<file path="config.mk">
export PLATFORM = ihp-sg13g2
export DESIGN_NAME = demux_stream_ctrl_flat
export DESIGN_NICKNAME = d
export VERILOG_FILES = /design/src/rtl/demux_stream_ctrl_pkg.sv /design/src/rtl/demux_stream_ctrl_if.sv /design/src/rtl/demux_stream_ctrl_demux_1bit.sv /design/src/rtl/demux_stream_ctrl.sv /design/src/flat_wrapper.sv
export SDC_FILE = /design/constraint.sdc
export NUM_CORES = 1
export LEC_CHECK = 0
export BUFFER_PORTS_ARGS = -buffer_cell sg13g2_buf_2
export CAP_MARGIN = 20
export CORE_MARGIN = 20
export CORE_UTILIZATION = 50
export CTS_CLUSTER_SIZE = 5
export DETAILED_ROUTE_END_ITERATION = 16
export PLACE_DENSITY = 0.74
export RECOVER_POWER = 50
export SYNTH_ARGS = -nofsm -noshare
export SYNTH_HDL_FRONTEND = slang
export SYNTH_SLANG_ARGS = --single-unit
</file>
<file path="constraint.sdc">
create_clock -name clk -period 3.2 [get_ports clk]
set_input_delay 0.48 -clock clk [delete_from_list [all_inputs] [get_ports clk]]
set_output_delay 0.48 -clock clk [all_outputs]
set_load 0.01 [all_outputs]
</file>
<file path="src/rtl/demux_stream_ctrl_pkg.sv">
// Shared types and defaults for the serial demux controller.
// Combinational package; no latency, no backpressure.
package demux_pkg;

    typedef enum logic [1:0] {
        S_DEST = 2'd0,
        S_LEN  = 2'd1,
        S_PAY  = 2'd2
    } state_t;

    localparam logic DEST_Y0 = 1'b0;
    localparam logic DEST_Y1 = 1'b1;

    localparam int LEN_W_DEF = 4;
    localparam int CNT_W_DEF = 8;

endpackage

</file>
<file path="src/rtl/demux_stream_ctrl_if.sv">
// Serial source and two serial sinks of the demux controller.
// Plain bundle of valid/ready bit streams; no storage.
interface demux_stream_ctrl_if;

    logic in_valid;
    logic in_data;
    logic in_ready;
    logic y0_valid;
    logic y0_data;
    logic y0_ready;
    logic y1_valid;
    logic y1_data;
    logic y1_ready;

    modport master (
        output in_valid, in_data, y0_ready, y1_ready,
        input  in_ready, y0_valid, y0_data, y1_valid, y1_data
    );

    modport slave (
        input  in_valid, in_data, y0_ready, y1_ready,
        output in_ready, y0_valid, y0_data, y1_valid, y1_data
    );

endinterface

</file>
<file path="src/rtl/demux_stream_ctrl_demux_1bit.sv">
// One-bit two-way demux: x goes to y0 when sel=0, to y1 when sel=1.
// Purely combinational; the idle output is held at 0.
module demux_1bit (
    input  logic x,
    input  logic sel,
    output logic y0,
    output logic y1
);

    assign y0 = x & ~sel;
    assign y1 = x &  sel;

endmodule

</file>
<file path="src/rtl/demux_stream_ctrl.sv">
// Parses dest/length/payload bit-stream packets and steers payload to y0 or y1.
// Payload is a zero-latency pass-through; the selected sink's ready stalls the source.
module demux_stream_ctrl
    import demux_pkg::*;
#(
    parameter int LEN_W = LEN_W_DEF,
    parameter int CNT_W = CNT_W_DEF
) (
    input  logic             clk,
    input  logic             rst_n,
    input  logic             flush,
    demux_stream_ctrl_if.slave stream,
    output logic             sel,
    output logic             busy,
    output logic             pkt_done,
    output logic [CNT_W-1:0] pkt_cnt0,
    output logic [CNT_W-1:0] pkt_cnt1
);

    localparam int BC_W = $clog2(LEN_W) + 1;
    localparam logic [BC_W-1:0] LAST_LEN_BIT = BC_W'(LEN_W - 1);

    state_t           state_q;
    logic             sel_q;
    logic [LEN_W-1:0] len_q;
    logic [LEN_W-1:0] len_d;
    logic [BC_W-1:0]  bit_cnt_q;
    logic [LEN_W-1:0] rem_q;
    logic             pkt_done_q;
    logic [CNT_W-1:0] cnt0_q;
    logic [CNT_W-1:0] cnt1_q;

    logic pay_phase;
    logic sel_ready;
    logic in_ready_d;
    logic xfer;
    logic steer_x;
    logic steer_y0;
    logic steer_y1;

    assign pay_phase = (state_q == S_PAY);
    assign sel_ready = (sel_q == DEST_Y1) ? stream.y1_ready : stream.y0_ready;

    always_comb begin
        in_ready_d = 1'b1;
        if (pay_phase) begin
            in_ready_d = sel_ready;
        end
    end

    assign xfer  = stream.in_valid && in_ready_d;
    // MSB-first length assembly; the last shifted value decides zero-length vs payload.
    assign len_d = {len_q[LEN_W-2:0], stream.in_data};

    assign steer_x = stream.in_data & pay_phase;

    demux_1bit u_demux (
        .x   (steer_x),
        .sel (sel_q),
        .y0  (steer_y0),
        .y1  (steer_y1)
    );

    assign stream.in_ready = in_ready_d;
    assign stream.y0_valid = pay_phase && (sel_q == DEST_Y0) && stream.in_valid;
    assign stream.y1_valid = pay_phase && (sel_q == DEST_Y1) && stream.in_valid;
    assign stream.y0_data  = steer_y0;
    assign stream.y1_data  = steer_y1;

    always_ff @(posedge clk or negedge rst_n) begin
        if (!rst_n) begin
            state_q    <= S_DEST;
            sel_q      <= DEST_Y0;
            len_q      <= '0;
            bit_cnt_q  <= '0;
            rem_q      <= '0;
            pkt_done_q <= 1'b0;
            cnt0_q     <= '0;
            cnt1_q     <= '0;
        end else begin
            pkt_done_q <= 1'b0;
            if (flush) begin
                // The bit presented alongside flush is dropped; route and counters survive.
                state_q <= S_DEST;
                len_q   <= '0;
                rem_q   <= '0;
            end else if (xfer) begin
                unique case (state_q)
                    S_DEST: begin
                        sel_q     <= stream.in_data;
                        bit_cnt_q <= '0;
                        state_q   <= S_LEN;
                    end
                    S_LEN: begin
                        len_q     <= len_d;
                        bit_cnt_q <= bit_cnt_q + BC_W'(1);
                        if (bit_cnt_q == LAST_LEN_BIT) begin
                            if (len_d == '0) begin
                                state_q    <= S_DEST;
                                pkt_done_q <= 1'b1;
                                if (sel_q == DEST_Y1) cnt1_q <= cnt1_q + CNT_W'(1);
                                else                  cnt0_q <= cnt0_q + CNT_W'(1);
                            end else begin
                                rem_q   <= len_d;
                                state_q <= S_PAY;
                            end
                        end
                    end
                    S_PAY: begin
                        rem_q <= rem_q - LEN_W'(1);
                        if (rem_q == LEN_W'(1)) begin
                            state_q    <= S_DEST;
                            pkt_done_q <= 1'b1;
                            if (sel_q == DEST_Y1) cnt1_q <= cnt1_q + CNT_W'(1);
                            else                  cnt0_q <= cnt0_q + CNT_W'(1);
                        end
                    end
                    default: state_q <= S_DEST;
                endcase
            end
        end
    end

    assign sel      = sel_q;
    assign busy     = (state_q != S_DEST);
    assign pkt_done = pkt_done_q;
    assign pkt_cnt0 = cnt0_q;
    assign pkt_cnt1 = cnt1_q;

endmodule

</file>
<file path="src/flat_wrapper.sv">
// flat-port wrapper written by rule: the top's interface ports become plain ports
module demux_stream_ctrl_flat import demux_pkg::*;
#(
    parameter int LEN_W = LEN_W_DEF,
    parameter int CNT_W = CNT_W_DEF
)
  (clk, rst_n, flush, sel, busy, pkt_done, pkt_cnt0, pkt_cnt1, stream_in_valid, stream_in_data, stream_y0_ready, stream_y1_ready, stream_in_ready, stream_y0_valid, stream_y0_data, stream_y1_valid, stream_y1_data);
  demux_stream_ctrl_if stream_i ();
  input  logic clk;
  input  logic rst_n;
  input  logic flush;
  output logic sel;
  output logic busy;
  output logic pkt_done;
  output logic [CNT_W-1:0] pkt_cnt0;
  output logic [CNT_W-1:0] pkt_cnt1;
  input wire logic [$bits(stream_i.in_valid)-1:0] stream_in_valid;
  input wire logic [$bits(stream_i.in_data)-1:0] stream_in_data;
  input wire logic [$bits(stream_i.y0_ready)-1:0] stream_y0_ready;
  input wire logic [$bits(stream_i.y1_ready)-1:0] stream_y1_ready;
  output wire logic [$bits(stream_i.in_ready)-1:0] stream_in_ready;
  output wire logic [$bits(stream_i.y0_valid)-1:0] stream_y0_valid;
  output wire logic [$bits(stream_i.y0_data)-1:0] stream_y0_data;
  output wire logic [$bits(stream_i.y1_valid)-1:0] stream_y1_valid;
  output wire logic [$bits(stream_i.y1_data)-1:0] stream_y1_data;
  assign stream_i.in_valid = stream_in_valid;
  assign stream_i.in_data = stream_in_data;
  assign stream_i.y0_ready = stream_y0_ready;
  assign stream_i.y1_ready = stream_y1_ready;
  assign stream_in_ready = stream_i.in_ready;
  assign stream_y0_valid = stream_i.y0_valid;
  assign stream_y0_data = stream_i.y0_data;
  assign stream_y1_valid = stream_i.y1_valid;
  assign stream_y1_data = stream_i.y1_data;
  demux_stream_ctrl #(.LEN_W(LEN_W), .CNT_W(CNT_W)) u_core (.clk(clk), .rst_n(rst_n), .flush(flush), .stream(stream_i), .sel(sel), .busy(busy), .pkt_done(pkt_done), .pkt_cnt0(pkt_cnt0), .pkt_cnt1(pkt_cnt1));
endmodule
</file>
# == Word level (Yosys, flattened, before mapping) ==
# Cells that the tools add are included.
# classes
add_sub_neg,4
mul,0
n_div,0
order_cmp,0
n_eq_ne,10
shifts,0
n_mux,33
bitwise_logic,5
reduce_logical,19
# op_table
cell,count
8-bit two-way mux,8
8-bit one-hot mux with 2 select lines,2
"8-bit by 1-bit adder with 8-bit output, second input constant",2
4-bit two-way mux,4
2-bit two-way mux,5
2-bit nonzero test,5
3-bit two-way mux,3
3-bit AND reduction,3
4-bit one-hot mux with 2 select lines,1
1-bit two-way mux,7
"3-bit != test, second input constant",2
2-bit one-hot mux with 3 select lines,1
3-bit one-hot mux with 2 select lines,1
6-bit AND reduction,1
1-bit logical AND,5
"4-bit by 1-bit == test with 1-bit output, second input constant",1
4-bit zero test,1
"2-bit by 1-bit != test with 1-bit output, second input constant",2
4-bit AND reduction,1
"4-bit by 1-bit subtractor with 4-bit output, second input constant",1
"3-bit by 1-bit adder with 3-bit output, second input constant",1
1-bit AND,3
"3-bit by 2-bit == test with 1-bit output, second input constant",1
"3-bit by 2-bit != test with 1-bit output, second input constant",1
other kinds (8),9
# word_totals
reg_bits,30
latchBits,0
ramBits,0
romBits,0
input_bits,7
out_inout_bits,24
elab_cells,79
mem_count,0

# == Logic depth before layout (Yosys ltp) ==
# Gate-level depths: netlist of the first run.
# depth
ltp_word,6
ltp_mapped,8
mapped_depth_nobuf,5

# == Hierarchy ==
# A second synthesis of the first run with hierarchy kept.
# unflattened
cells_unflattened,167
hier_area_um2,2912.0
# by_module_without_submodules
module,n_inst,cells_per_inst,area_each_um2,seq_area_each_um2
demux_stream_ctrl,1,165,2890.2,1469.7
demux_1bit,1,2,21.8,0.0

# == Least setup slack after synthesis of the first run ==
# OpenSTA, ideal clock, no wires.
# synth_timing
path_type,input port to flip-flop
from,input port stream_in_data
to,"register u_core.cnt0_q[5], in the netlist u_core.pkt_cnt0[5]"
setup_time_ps,124
arrival_time_ps,1246
t_required_ps,3076
setup_slack_ps,1830
stages,6
n_path_buf,1
path_cell_list,nor4_2 > nand4_1 > a21oi_2 > buf_8 > nand4_1 > xnor2_1
# synth_between
elab_chain_cells,3
# synth_lines
item,line,text
from (decl),flat_wrapper.sv:18,input wire logic [$bits(stream_i.in_data)-1:0] stream_in_data;
4-bit zero test,demux_stream_ctrl.sv:98,if (len_d == '0) begin
2-bit by 1-bit != test with 1-bit output (no source line),-,
6-bit AND reduction (no source line),-,
to (signal assigned),demux_stream_ctrl.sv:102,else cnt0_q <= cnt0_q + CNT_W'(1);
to (signal assigned),demux_stream_ctrl.sv:115,else cnt0_q <= cnt0_q + CNT_W'(1);
to (decl),demux_stream_ctrl.sv:30,logic [CNT_W-1:0] cnt0_q;
# Every way passes these cells.
# A chain may end at the register's enable or synchronous reset.

# == Worst setup path after layout of the first run ==
# layout_timing
from,input port stream_in_valid
to,"register u_core.cnt0_q[4], in the netlist u_core.pkt_cnt0[4]"
# layout_between
elab_chain_cells,2
# layout_lines
item,line,text
from (decl),flat_wrapper.sv:17,input wire logic [$bits(stream_i.in_valid)-1:0] stream_in_valid;
1-bit logical AND,demux_stream_ctrl.sv:51,assign xfer = stream.in_valid && in_ready_d;
6-bit AND reduction (no source line),-,
# Every way passes these cells.

==> results of run 1 <==
[where the power goes]
| group | internal [mW] | switching [mW] |
|---|---|---|
| Sequential | 0.530 | 0.0133 |
| Clock | 0.104 | 0.0857 |
| Combinational | 0.0263 | 0.0275 |
[cells by family (layout without fill, tap and decap cells)]
kind of cell / Yosys count / in the layout
and+or+nand+nor: 73 / 73
muxes: 5 / 5
DFF: 30 / 30
buffers and inverters: 17 / 60
xor gates and xnor gates: 16 / 16
AOI/OAI and AO/OA: 23 / 23
[through the flow]
step / instances / worst slack (ns) / area [sq um] / hold slack (ns) / power [mW]
after floorplan: 164 / 1.83 / 2890 / 0.281 / 0.583
after global placement: 196 / 1.57 / 3120 / 0.268 / 0.602
after detailed placement: 196 / 1.51 / 3120 / 0.283 / 0.605
after CTS: 207 / 1.68 / 3270 / 0.292 / 0.795
after global routing: 207 / 1.56 / 3250 / 0.308 / 0.817
final: 207 / 1.68 / 3250 / 0.282 / 0.787
[sequential cells by signal, summed over array words and instances (netlist names)]
register / count
u_core.state_q: 2
u_core.bit_cnt_q: 3
u_core.rem_q: 4
u_core.sel: 1
u_core.len_q: 3
u_core.pkt_cnt0: 8
u_core.pkt_cnt1: 8
u_core.pkt_done: 1
[per-layer routing]
| metal | vias up | routed length (microns) | global-route usage, % |
|---|---|---|---|
| Metal3 | 17 | 2210 | 8.29 |
| Metal2 | 546 | 2550 | 13.5 |
| Metal1 | 667 | - | - |
| Metal4 | 0 | 113 | 0 |
| Metal5 | - | 0 | 0 |
[placed cells by master (no fill, tap or decap), types with 3 or more instances in the layout]
cell type,Yosys,final
buf_4,2,9
nand2_1,9,9
mux2_1,4,4
inv_1,10,12
nor2b_1,7,7
or2_1,3,3
xnor2_1,13,13
xor2_1,3,3
nand4_1,9,9
a21oi_1,7,7
nand2b_1,6,6
and3_1,6,6
buf_2,2,19
buf_1,1,20
nor2_1,3,3
dfrbpq_1,30,30
nor3_1,8,8
and2_1,9,9
nand3_1,5,5
o21ai_1,13,13
[worst min-delay path by stage]
stage,start,to,slack [ns],cells past startpoint
2_1_floorplan,u_core.rem_q[2]$_DFFE_PN0P_,u_core.rem_q[2]$_DFFE_PN0P_,0.28,2
3_3_place_gp,u_core.pkt_cnt0[7]$_DFFE_PN0P_,u_core.pkt_cnt0[7]$_DFFE_PN0P_,0.27,1
3_5_place_dp,u_core.pkt_cnt0[7]$_DFFE_PN0P_,u_core.pkt_cnt0[7]$_DFFE_PN0P_,0.28,1
4_1_cts,u_core.pkt_cnt0[7]$_DFFE_PN0P_,u_core.pkt_cnt0[7]$_DFFE_PN0P_,0.29,1
5_1_grt,u_core.pkt_cnt0[7]$_DFFE_PN0P_,u_core.pkt_cnt0[7]$_DFFE_PN0P_,0.31,1
6_report,u_core.pkt_cnt0[7]$_DFFE_PN0P_,u_core.pkt_cnt0[7]$_DFFE_PN0P_,0.28,1
[layout make-up]
class	count	area share, %
Clock buffer	9	4.02
Clock inverter	2	0.335
Inverter	10	1.68
Multi-Input combinational cell	117	38.9
Sequential cell	30	45.3
Timing Repair Buffer	39	9.78
==> reports/metrics.yaml, run 1 <==
die-height_microns: 116
seq_area_frac_synth_pct: 50.9
crit_cells: 7
cts.repair.resized: 0
port_buffers: 30
cp-endpoint: "u_core.pkt_cnt0[4]$_DFFE_PN0P_"
crit_slowest_cell: "nor2b_1"
drv_fanout: 0
syn_avg_cell_area_sq_um: 17.6
antenna_cells: 0
clock_skew_ns: 0.00612
initial_core_util_pct: 53.0
yosys_register_bits: 30
vias: 1230
crit_arrival_ns: 1.62
antenna_found_initial: 0
worstPathRequired_ns: 3.29
cts-root-buf: "buf_4"
firstDrtPassIters: 4
synth-compound-area-share_pct: 7.54
drt_iter0_markers: 85
synth_xor_area_share_pct: 8.04
regToRegStartpoint: "u_core.state_q[1]$_DFFE_PN0P_"
maxSlewHeadroom_pct: 88.7
yosys-top-cells-area: "dfrbpq_1, xnor2_1, o21ai_1"
critPathKind: "input port to flop"
synth.cell_area_sq_um: 2890
routed_wirelength_microns: 4880
grt_pass1_vias: 1296
yosys-top-cells-count: "dfrbpq_1, o21ai_1, xnor2_1"
holdCritPathClass: "flop to flop"
io_pins: 31
cts_made_buffers: 9
ys_warn_count: 1
core_sq_um: 5450
cp-startpoint: "stream_in_valid"
reg2reg_depth: 7
yosysMostFrequentCell: "dfrbpq_1"
hold_viol: 0
grt_overflow_total: 0
synth_top_cell_area_share_pct: 50.9
tightestPinTransition_ns: 0.284
dieArea_sq_um: 13500
muxShareOfSynthArea_pct: 3.20
cp_num_buf_inv: 2
multi_input_area_sq_um: 1260
cts_buffer_depth: 2
power_density_nw_per_um2: 243
synth_ff_type: "dfrbpq_1"
wl_per_cell_microns: 23.6
final.min_clock_period_ns: 1.52
slowest_delay_ns: 0.20
tns_ns: 0
cp_top_family: "simple AND/OR/NAND/NOR gates"
taps: 0
drive_gt1_share_pct: 16.4
slew_viol_final: 0
grt_pass1_wl_microns: 7880
r2r_slack_ns: 1.75
finalCoreUtilization_pct: 59.6
rows: 19
drc_errors: 0
clk_pin_slew_worst_paths_ns: 0.03
fp.dieW_microns: 116
regArea_sq_um: 1470
finalCritPeriodShare_pct: 47.6
vias_per_cell: 5.94
critical_path.cell_chain: "buf_1 > nor2b_1 > o21ai_1 > a21oi_2 > buf_1 > nand4_1 > xnor2_1"
synth-simple-area-share_pct: 24.9
synth_top_area_cell: "dfrbpq_1"
peakVddDrop_v: 0.00223
cts_setup_buffers: 0
outcome: "complete, no violations"
fill_cells: 297
cp_common_cell: "buf_1"
r2r-end: "u_core.pkt_cnt0[4]$_DFFE_PN0P_"
drtAntennaViolNets: 0
max-cap-violations: 0
final_nets: 214
place.gp.congestion: 0.539
endpoint_kind: "flop"
track_usage_pct: 5.29
critPathLaunchType: "input port"
yosysUniqueCellTypes: 31
syn-num-nets: 171
grt_start_max_net_pins: 9
crit_fanout: 8
fmax_ghz: 0.657
grt_setup_unrepaired: "no"
syn_inst: 164
htreeDepth: 3
cts_sinks: 30
synth_comb_area_leader: "simple AND/OR/NAND/NOR gates"
setup_viol: 0
dpl.hpwl_microns: 3820
power_leakage_nw: 151
ctsHoldBuffers: 0
area_growth_pct: 12.4
tritoncts: "built"
clkLatencyLatePin_ns: 0.21
Note: power is estimated with default switching activity, not from simulation.
==> run 2, diff against run 1 <==
--- a/config.mk
+++ b/config.mk
@@ -11,7 +11,7 @@
 export CORE_UTILIZATION = 50
 export CTS_CLUSTER_SIZE = 5
 export DETAILED_ROUTE_END_ITERATION = 16
-export PLACE_DENSITY = 0.74
+export PLACE_DENSITY = 0.77
 export RECOVER_POWER = 50
 export SYNTH_ARGS = -nofsm -noshare
 export SYNTH_HDL_FRONTEND = slang
==> constraint.sdc (replaced) <==
create_clock -name clk -period 1.4 [get_ports clk]
set_input_delay 0.21 -clock clk [delete_from_list [all_inputs] [get_ports clk]]
set_output_delay 0.21 -clock clk [all_outputs]
set_load 0.01 [all_outputs]
==> run 2 against run 1 <==
  * Cell area is 0.84% higher
  * Register-to-register slack worse by 1.7 ns
  * Routed wire length is 7.5% higher
  * Via count is 7.3% higher
  * Sequential power is 130% higher
  * Utilization is 0.50 points higher
  * Non-clock buffer count is 4 higher
  * Largest power group unchanged
  * Highest routed layer unchanged
==> reports/metrics.yaml, run 2 (synthesized netlist as in run 1, its figures left out) <==
firstDrtPassIters: 4
cts.repair.resized: 0
drv_fanout: 0
finalCritPeriodShare_pct: 93.9
cts_sinks: 30
dpl.hpwl_microns: 4120
area_growth_pct: 13.3
drive_gt1_share_pct: 15.6
antenna_found_initial: 0
fin_ws_ns: 0.0854
fill_cells: 296
core_sq_um: 5450
wl_per_cell_microns: 24.9
grt_pass1_wl_microns: 8370
slowest_delay_ns: 0.27
antenna_cells: 0
mostFrequentLayoutCells: "dfrbpq_1, buf_1, buf_2"
clk_pin_slew_worst_paths_ns: 0.04
final.min_clock_period_ns: 1.31
power_leakage_nw: 150
power_density_nw_per_um2: 553
fmax_ghz: 0.761
cts-root-buf: "buf_4"
grt_pass1_vias: 1277
endpoint_kind: "flop"
setup_viol: 0
placedCellCount: 200
p_switching_uw: 298
critical_path.cell_chain: "nor4_2 > nand4_1 > a21oi_2 > buf_2 > nand4_1 > xnor2_1"
p_clk_share_pct: 24.3
cp_top_family: "simple AND/OR/NAND/NOR gates"
pwr-share-seq_pct: 68.7
slew_viol_final: 0
crit_fanout: 8
clock_skew_ns: 0.00371
maxSlewHeadroom_pct: 90.3
clkLatencyLatePin_ns: 0.22
initial_core_util_pct: 53.0
grt_setup_unrepaired: "no"
tritoncts: "built"
track_usage_pct: 5.65
final_common_cell: "dfrbpq_1"
drt_iter0_markers: 57
routed_wirelength_microns: 5250
crit_arrival_ns: 1.41
fp.dieW_microns: 116
outcome: "complete, no violations"
max-cap-violations: 0
vias_per_cell: 6.26
cts_setup_buffers: 0
drc_errors: 0
tightestPinTransition_ns: 0.243
hold_viol: 0
vias: 1320
critPathKind: "flop to flop"
dieArea_sq_um: 13500
finalCoreUtilization_pct: 60.1
htreeDepth: 3
peakVddDrop_v: 0.00669
ctsHoldBuffers: 0
holdCritPathClass: "input port to flop"
rows: 19
place.gp.congestion: 0.551
finalNonFillerCells: 211
switching_share_pct: 16.5
final_nets: 218
crit_slowest_cell: "nand4_1"
grt_overflow_total: 0
p_comb_share_pct: 7.0
cp_common_cell: "nand4_1"
die-height_microns: 116
worstPathRequired_ns: 1.50
tns_ns: 0
port_buffers: 30
dp_slack_ns: 0.0920
taps: 0
drtAntennaViolNets: 0
cts_buffer_depth: 2
critPathLaunchType: "flop"
p_int_mw: 1.51
cts_made_buffers: 9
grt_start_max_net_pins: 9
io_pins: 31
cp_num_buf_inv: 1
==> run 2: cell types whose count changed in the layout (fill, tap and decap cells not counted) <==
cell   before  now
buf_1      20   25
buf_2      19   18
==> run 2: layout make-up <==
| cell class | instances | area [sq um] | share of cell area, % |
|---|---|---|---|
| clock buffers | 9 | 131 | 3.99 |
| multi-input cells | 117 | 1260 | 38.6 |
| clock inverters | 2 | 10.9 | 0.333 |
| inverters | 10 | 54.4 | 1.66 |
| flip-flops and latches | 30 | 1470 | 44.9 |
| repair buffers | 43 | 345 | 10.5 |
==> run 2: worst paths after layout <==
kind | from | end | slack (ns) | cells after the start
min in group asynchronous | rst_n | u_core.bit_cnt_q[0]$_DFFE_PN0P_ | 0.33 | 1
min | stream_in_data | u_core.sel$_DFFE_PN0P_ | 0.23 | 2
max | u_core.len_q[0]$_DFFE_PN0P_ | u_core.pkt_cnt1[4]$_DFFE_PN0P_ | 0.09 | 6
max in group asynchronous | rst_n | u_core.pkt_cnt0[4]$_DFFE_PN0P_ | 0.70 | 3
min reg2reg | u_core.pkt_cnt0[7]$_DFFE_PN0P_ | u_core.pkt_cnt0[7]$_DFFE_PN0P_ | 0.27 | 1
max reg2reg | u_core.len_q[0]$_DFFE_PN0P_ | u_core.pkt_cnt1[4]$_DFFE_PN0P_ | 0.09 | 6
==> run 2: per-stage QoR <==
stage	hold slack [ns]	power [mW]	cell area [sq um]
2_1_floorplan	0.281	1.33	2890
3_3_place_gp	0.266	1.38	3160
3_5_place_dp	0.270	1.38	3160
4_1_cts	0.220	1.82	3300
5_1_grt	0.216	1.87	3270
6_report	0.227	1.81	3270
==> run 2: power groups by stage <==
stage / combinational (mW) / sequential, mW / clock (mW)
after global routing: 0.140 / 1.25 / 0.481
after CTS: 0.130 / 1.24 / 0.451
after detailed placement: 0.129 / 1.25 / 0
after floorplan: 0.0867 / 1.25 / 0
after global placement: 0.126 / 1.25 / 0
final: 0.127 / 1.24 / 0.439
==> run 2: layer usage <==
metal   up-vias  part of all wire [%]  wire (microns)  global-route usage (%)
Metal5        -                     0               0                       0
Metal4        0                   1.4              75                       0
Metal3       21                    44            2320                    8.68
Metal2      617                    54            2850                    14.6
Metal1      682                     -               -                       -
==> run 3, diff against run 2 <==
--- a/config.mk
+++ b/config.mk
@@ -7,11 +7,14 @@
 export LEC_CHECK = 0
 export BUFFER_PORTS_ARGS = -buffer_cell sg13g2_buf_2
 export CAP_MARGIN = 20
+export CELL_PAD_IN_SITES_DETAIL_PLACEMENT = 0
+export CELL_PAD_IN_SITES_GLOBAL_PLACEMENT = 2
+export CORE_ASPECT_RATIO = 1.75
 export CORE_MARGIN = 20
-export CORE_UTILIZATION = 50
+export CORE_UTILIZATION = 34
 export CTS_CLUSTER_SIZE = 5
 export DETAILED_ROUTE_END_ITERATION = 16
-export PLACE_DENSITY = 0.77
+export PLACE_DENSITY_LB_ADDON = 0.1
 export RECOVER_POWER = 50
 export SYNTH_ARGS = -nofsm -noshare
 export SYNTH_HDL_FRONTEND = slang
==> run 3 against run 2 <==
  * Sequential cell count is the same
  * Critical path depth shrank 2
  * Routed wire length grew 6.2%
  * Critical endpoint is now stream_y1_valid
  * Power grew 0.25%
  * Die area grew 32%
  * Utilization shrank 20 points
  * Non-clock buffer count grew 2
  * First-iteration DRC count grew 21%
==> reports/metrics.yaml, run 3 (synthesized netlist as in run 1, its figures left out) <==
outcome: "complete, no violations"
drt_iter0_markers: 69
vias: 1286
max-cap-violations: 0
dr_wl_metal3_microns: 2100
antenna_cells: 0
hold_viol: 0
clk_pin_slew_worst_paths_ns: 0.04
grt_overflow_total: 0
holdCritPathClass: "input port to flop"
critPathLaunchType: "flop"
wl_metal2_microns: 3400
tritoncts: "built"
dieArea_sq_um: 17800
place.gp.congestion: 0.497
taps: 0
cts_sinks: 30
finalCritPeriodShare_pct: 92.9
slew_viol_final: 0
place_area_sq_um: 3170
cts_buffer_depth: 2
peakVddDrop_v: 0.00861
die-height_microns: 162
clock_skew_ns: 0.00766
clkLatencyLatePin_ns: 0.22
crit_fanout: 8
worstPathRequired_ns: 1.19
cts_made_buffers: 9
wl_metal4_microns: 72
setup_viol: 0
io_pins: 31
tightestPinTransition_ns: 0.231
grt_setup_unrepaired: "no"
power_density_nw_per_um2: 552
drive_gt1_share_pct: 15.5
drv_fanout: 0
reg2reg_depth: 6
final_common_cell: "dfrbpq_1"
power_leakage_nw: 309
grt_start_max_net_pins: 9
crit_arrival_ns: 1.09
grt_pass1_wl_microns: 8880
final_nets: 220
grt_pass1_vias: 1322
drc_errors: 0
wl_per_cell_microns: 26.2
drtAntennaViolNets: 0
final_area_sq_um: 3290
endpoint_kind: "output pin"
htreeDepth: 3
dpl.hpwl_microns: 4450
vias_per_cell: 6.04
maxSlewHeadroom_pct: 90.8
cts-root-buf: "buf_4"
tns_ns: 0
core_sq_um: 8100
critPathKind: "flop to output pin"
fp.dieW_microns: 110
holdPathStages: 2
cts.repair.resized: 0
rows: 31
port_buffers: 30
track_usage_pct: 4.74
final.min_clock_period_ns: 1.30
initial_core_util_pct: 35.7
cts_setup_buffers: 0
routed_wirelength_microns: 5570
firstDrtPassIters: 4
fmax_ghz: 0.769
r2r_slack_ns: 0.19
mostFrequentLayoutCells: "dfrbpq_1, buf_1, buf_2"
area_growth_pct: 13.8
antenna_found_initial: 0
ctsHoldBuffers: 0
## run 3: cell types whose count changed in the layout (fill, tap and decap cells not counted)
cell,delta
buf_1,+2
## run 3: per-layer routing
metal	global-route usage, %	share of wire [%]	vias to the layer above
Metal1	-	-	687
Metal2	13.5	61	580
Metal3	6.46	38	19
Metal4	0	1.3	0
Metal5	0	0	-
## run 3: cell type report
type / count / area [sq um]
clock buffers: 9 / 131
clock inverters: 2 / 10.9
fillers: 534 / 4810
inverters: 10 / 54.4
multi-input cells: 117 / 1260
flip-flops and latches: 30 / 1470
repair buffers: 45 / 359
## run 3: path summary, 6_finish.rpt
check                                                     from                        endpoint
min in group asynchronous                                rst_n   u_core.state_q[1]$_DFFE_PN0P_
worst min-delay path                            stream_in_data          u_core.sel$_DFFE_PN0P_
max in group asynchronous                                rst_n     u_core.rem_q[0]$_DFFE_PN0P_
worst min register to register  u_core.pkt_cnt0[7]$_DFFE_PN0P_  u_core.pkt_cnt0[7]$_DFFE_PN0P_
worst max-delay path             u_core.state_q[1]$_DFFE_PN0P_                 stream_y1_valid
worst max register to register     u_core.len_q[1]$_DFFE_PN0P_  u_core.pkt_cnt0[4]$_DFFE_PN0P_
## run 3: through the flow
| step | std cells | setup slack [ns] | hold slack, ns | total power [mW] | utilization [%] |
|---|---|---|---|---|---|
| 4_1_cts | 213 | 0.100 | 0.212 | 1.84 | 40.9 |
| 3_5_place_dp | 202 | 0.0824 | 0.267 | 1.39 | 39.1 |
| 5_1_grt | 213 | 0.0327 | 0.209 | 1.89 | 40.6 |
| 2_1_floorplan | 164 | 0.281 | 0.281 | 1.33 | - |
| 6_report | 213 | 0.100 | 0.224 | 1.81 | 40.6 |
| 3_3_place_gp | 202 | 0.100 | 0.267 | 1.39 | 39.1 |
## run 3: report_power, final
group	switching, mW	total, mW	internal, mW
Combinational	0.0706	0.134	0.0632
Clock	0.201	0.440	0.239
Sequential	0.0282	1.24	1.21
## run 3: critical path, stage by stage (launching register included)
cell	delay [ns]
dfrbpq_1	0.26
nor2b_2	0.17
buf_1	0.19
and3_1	0.16
buf_2	0.09
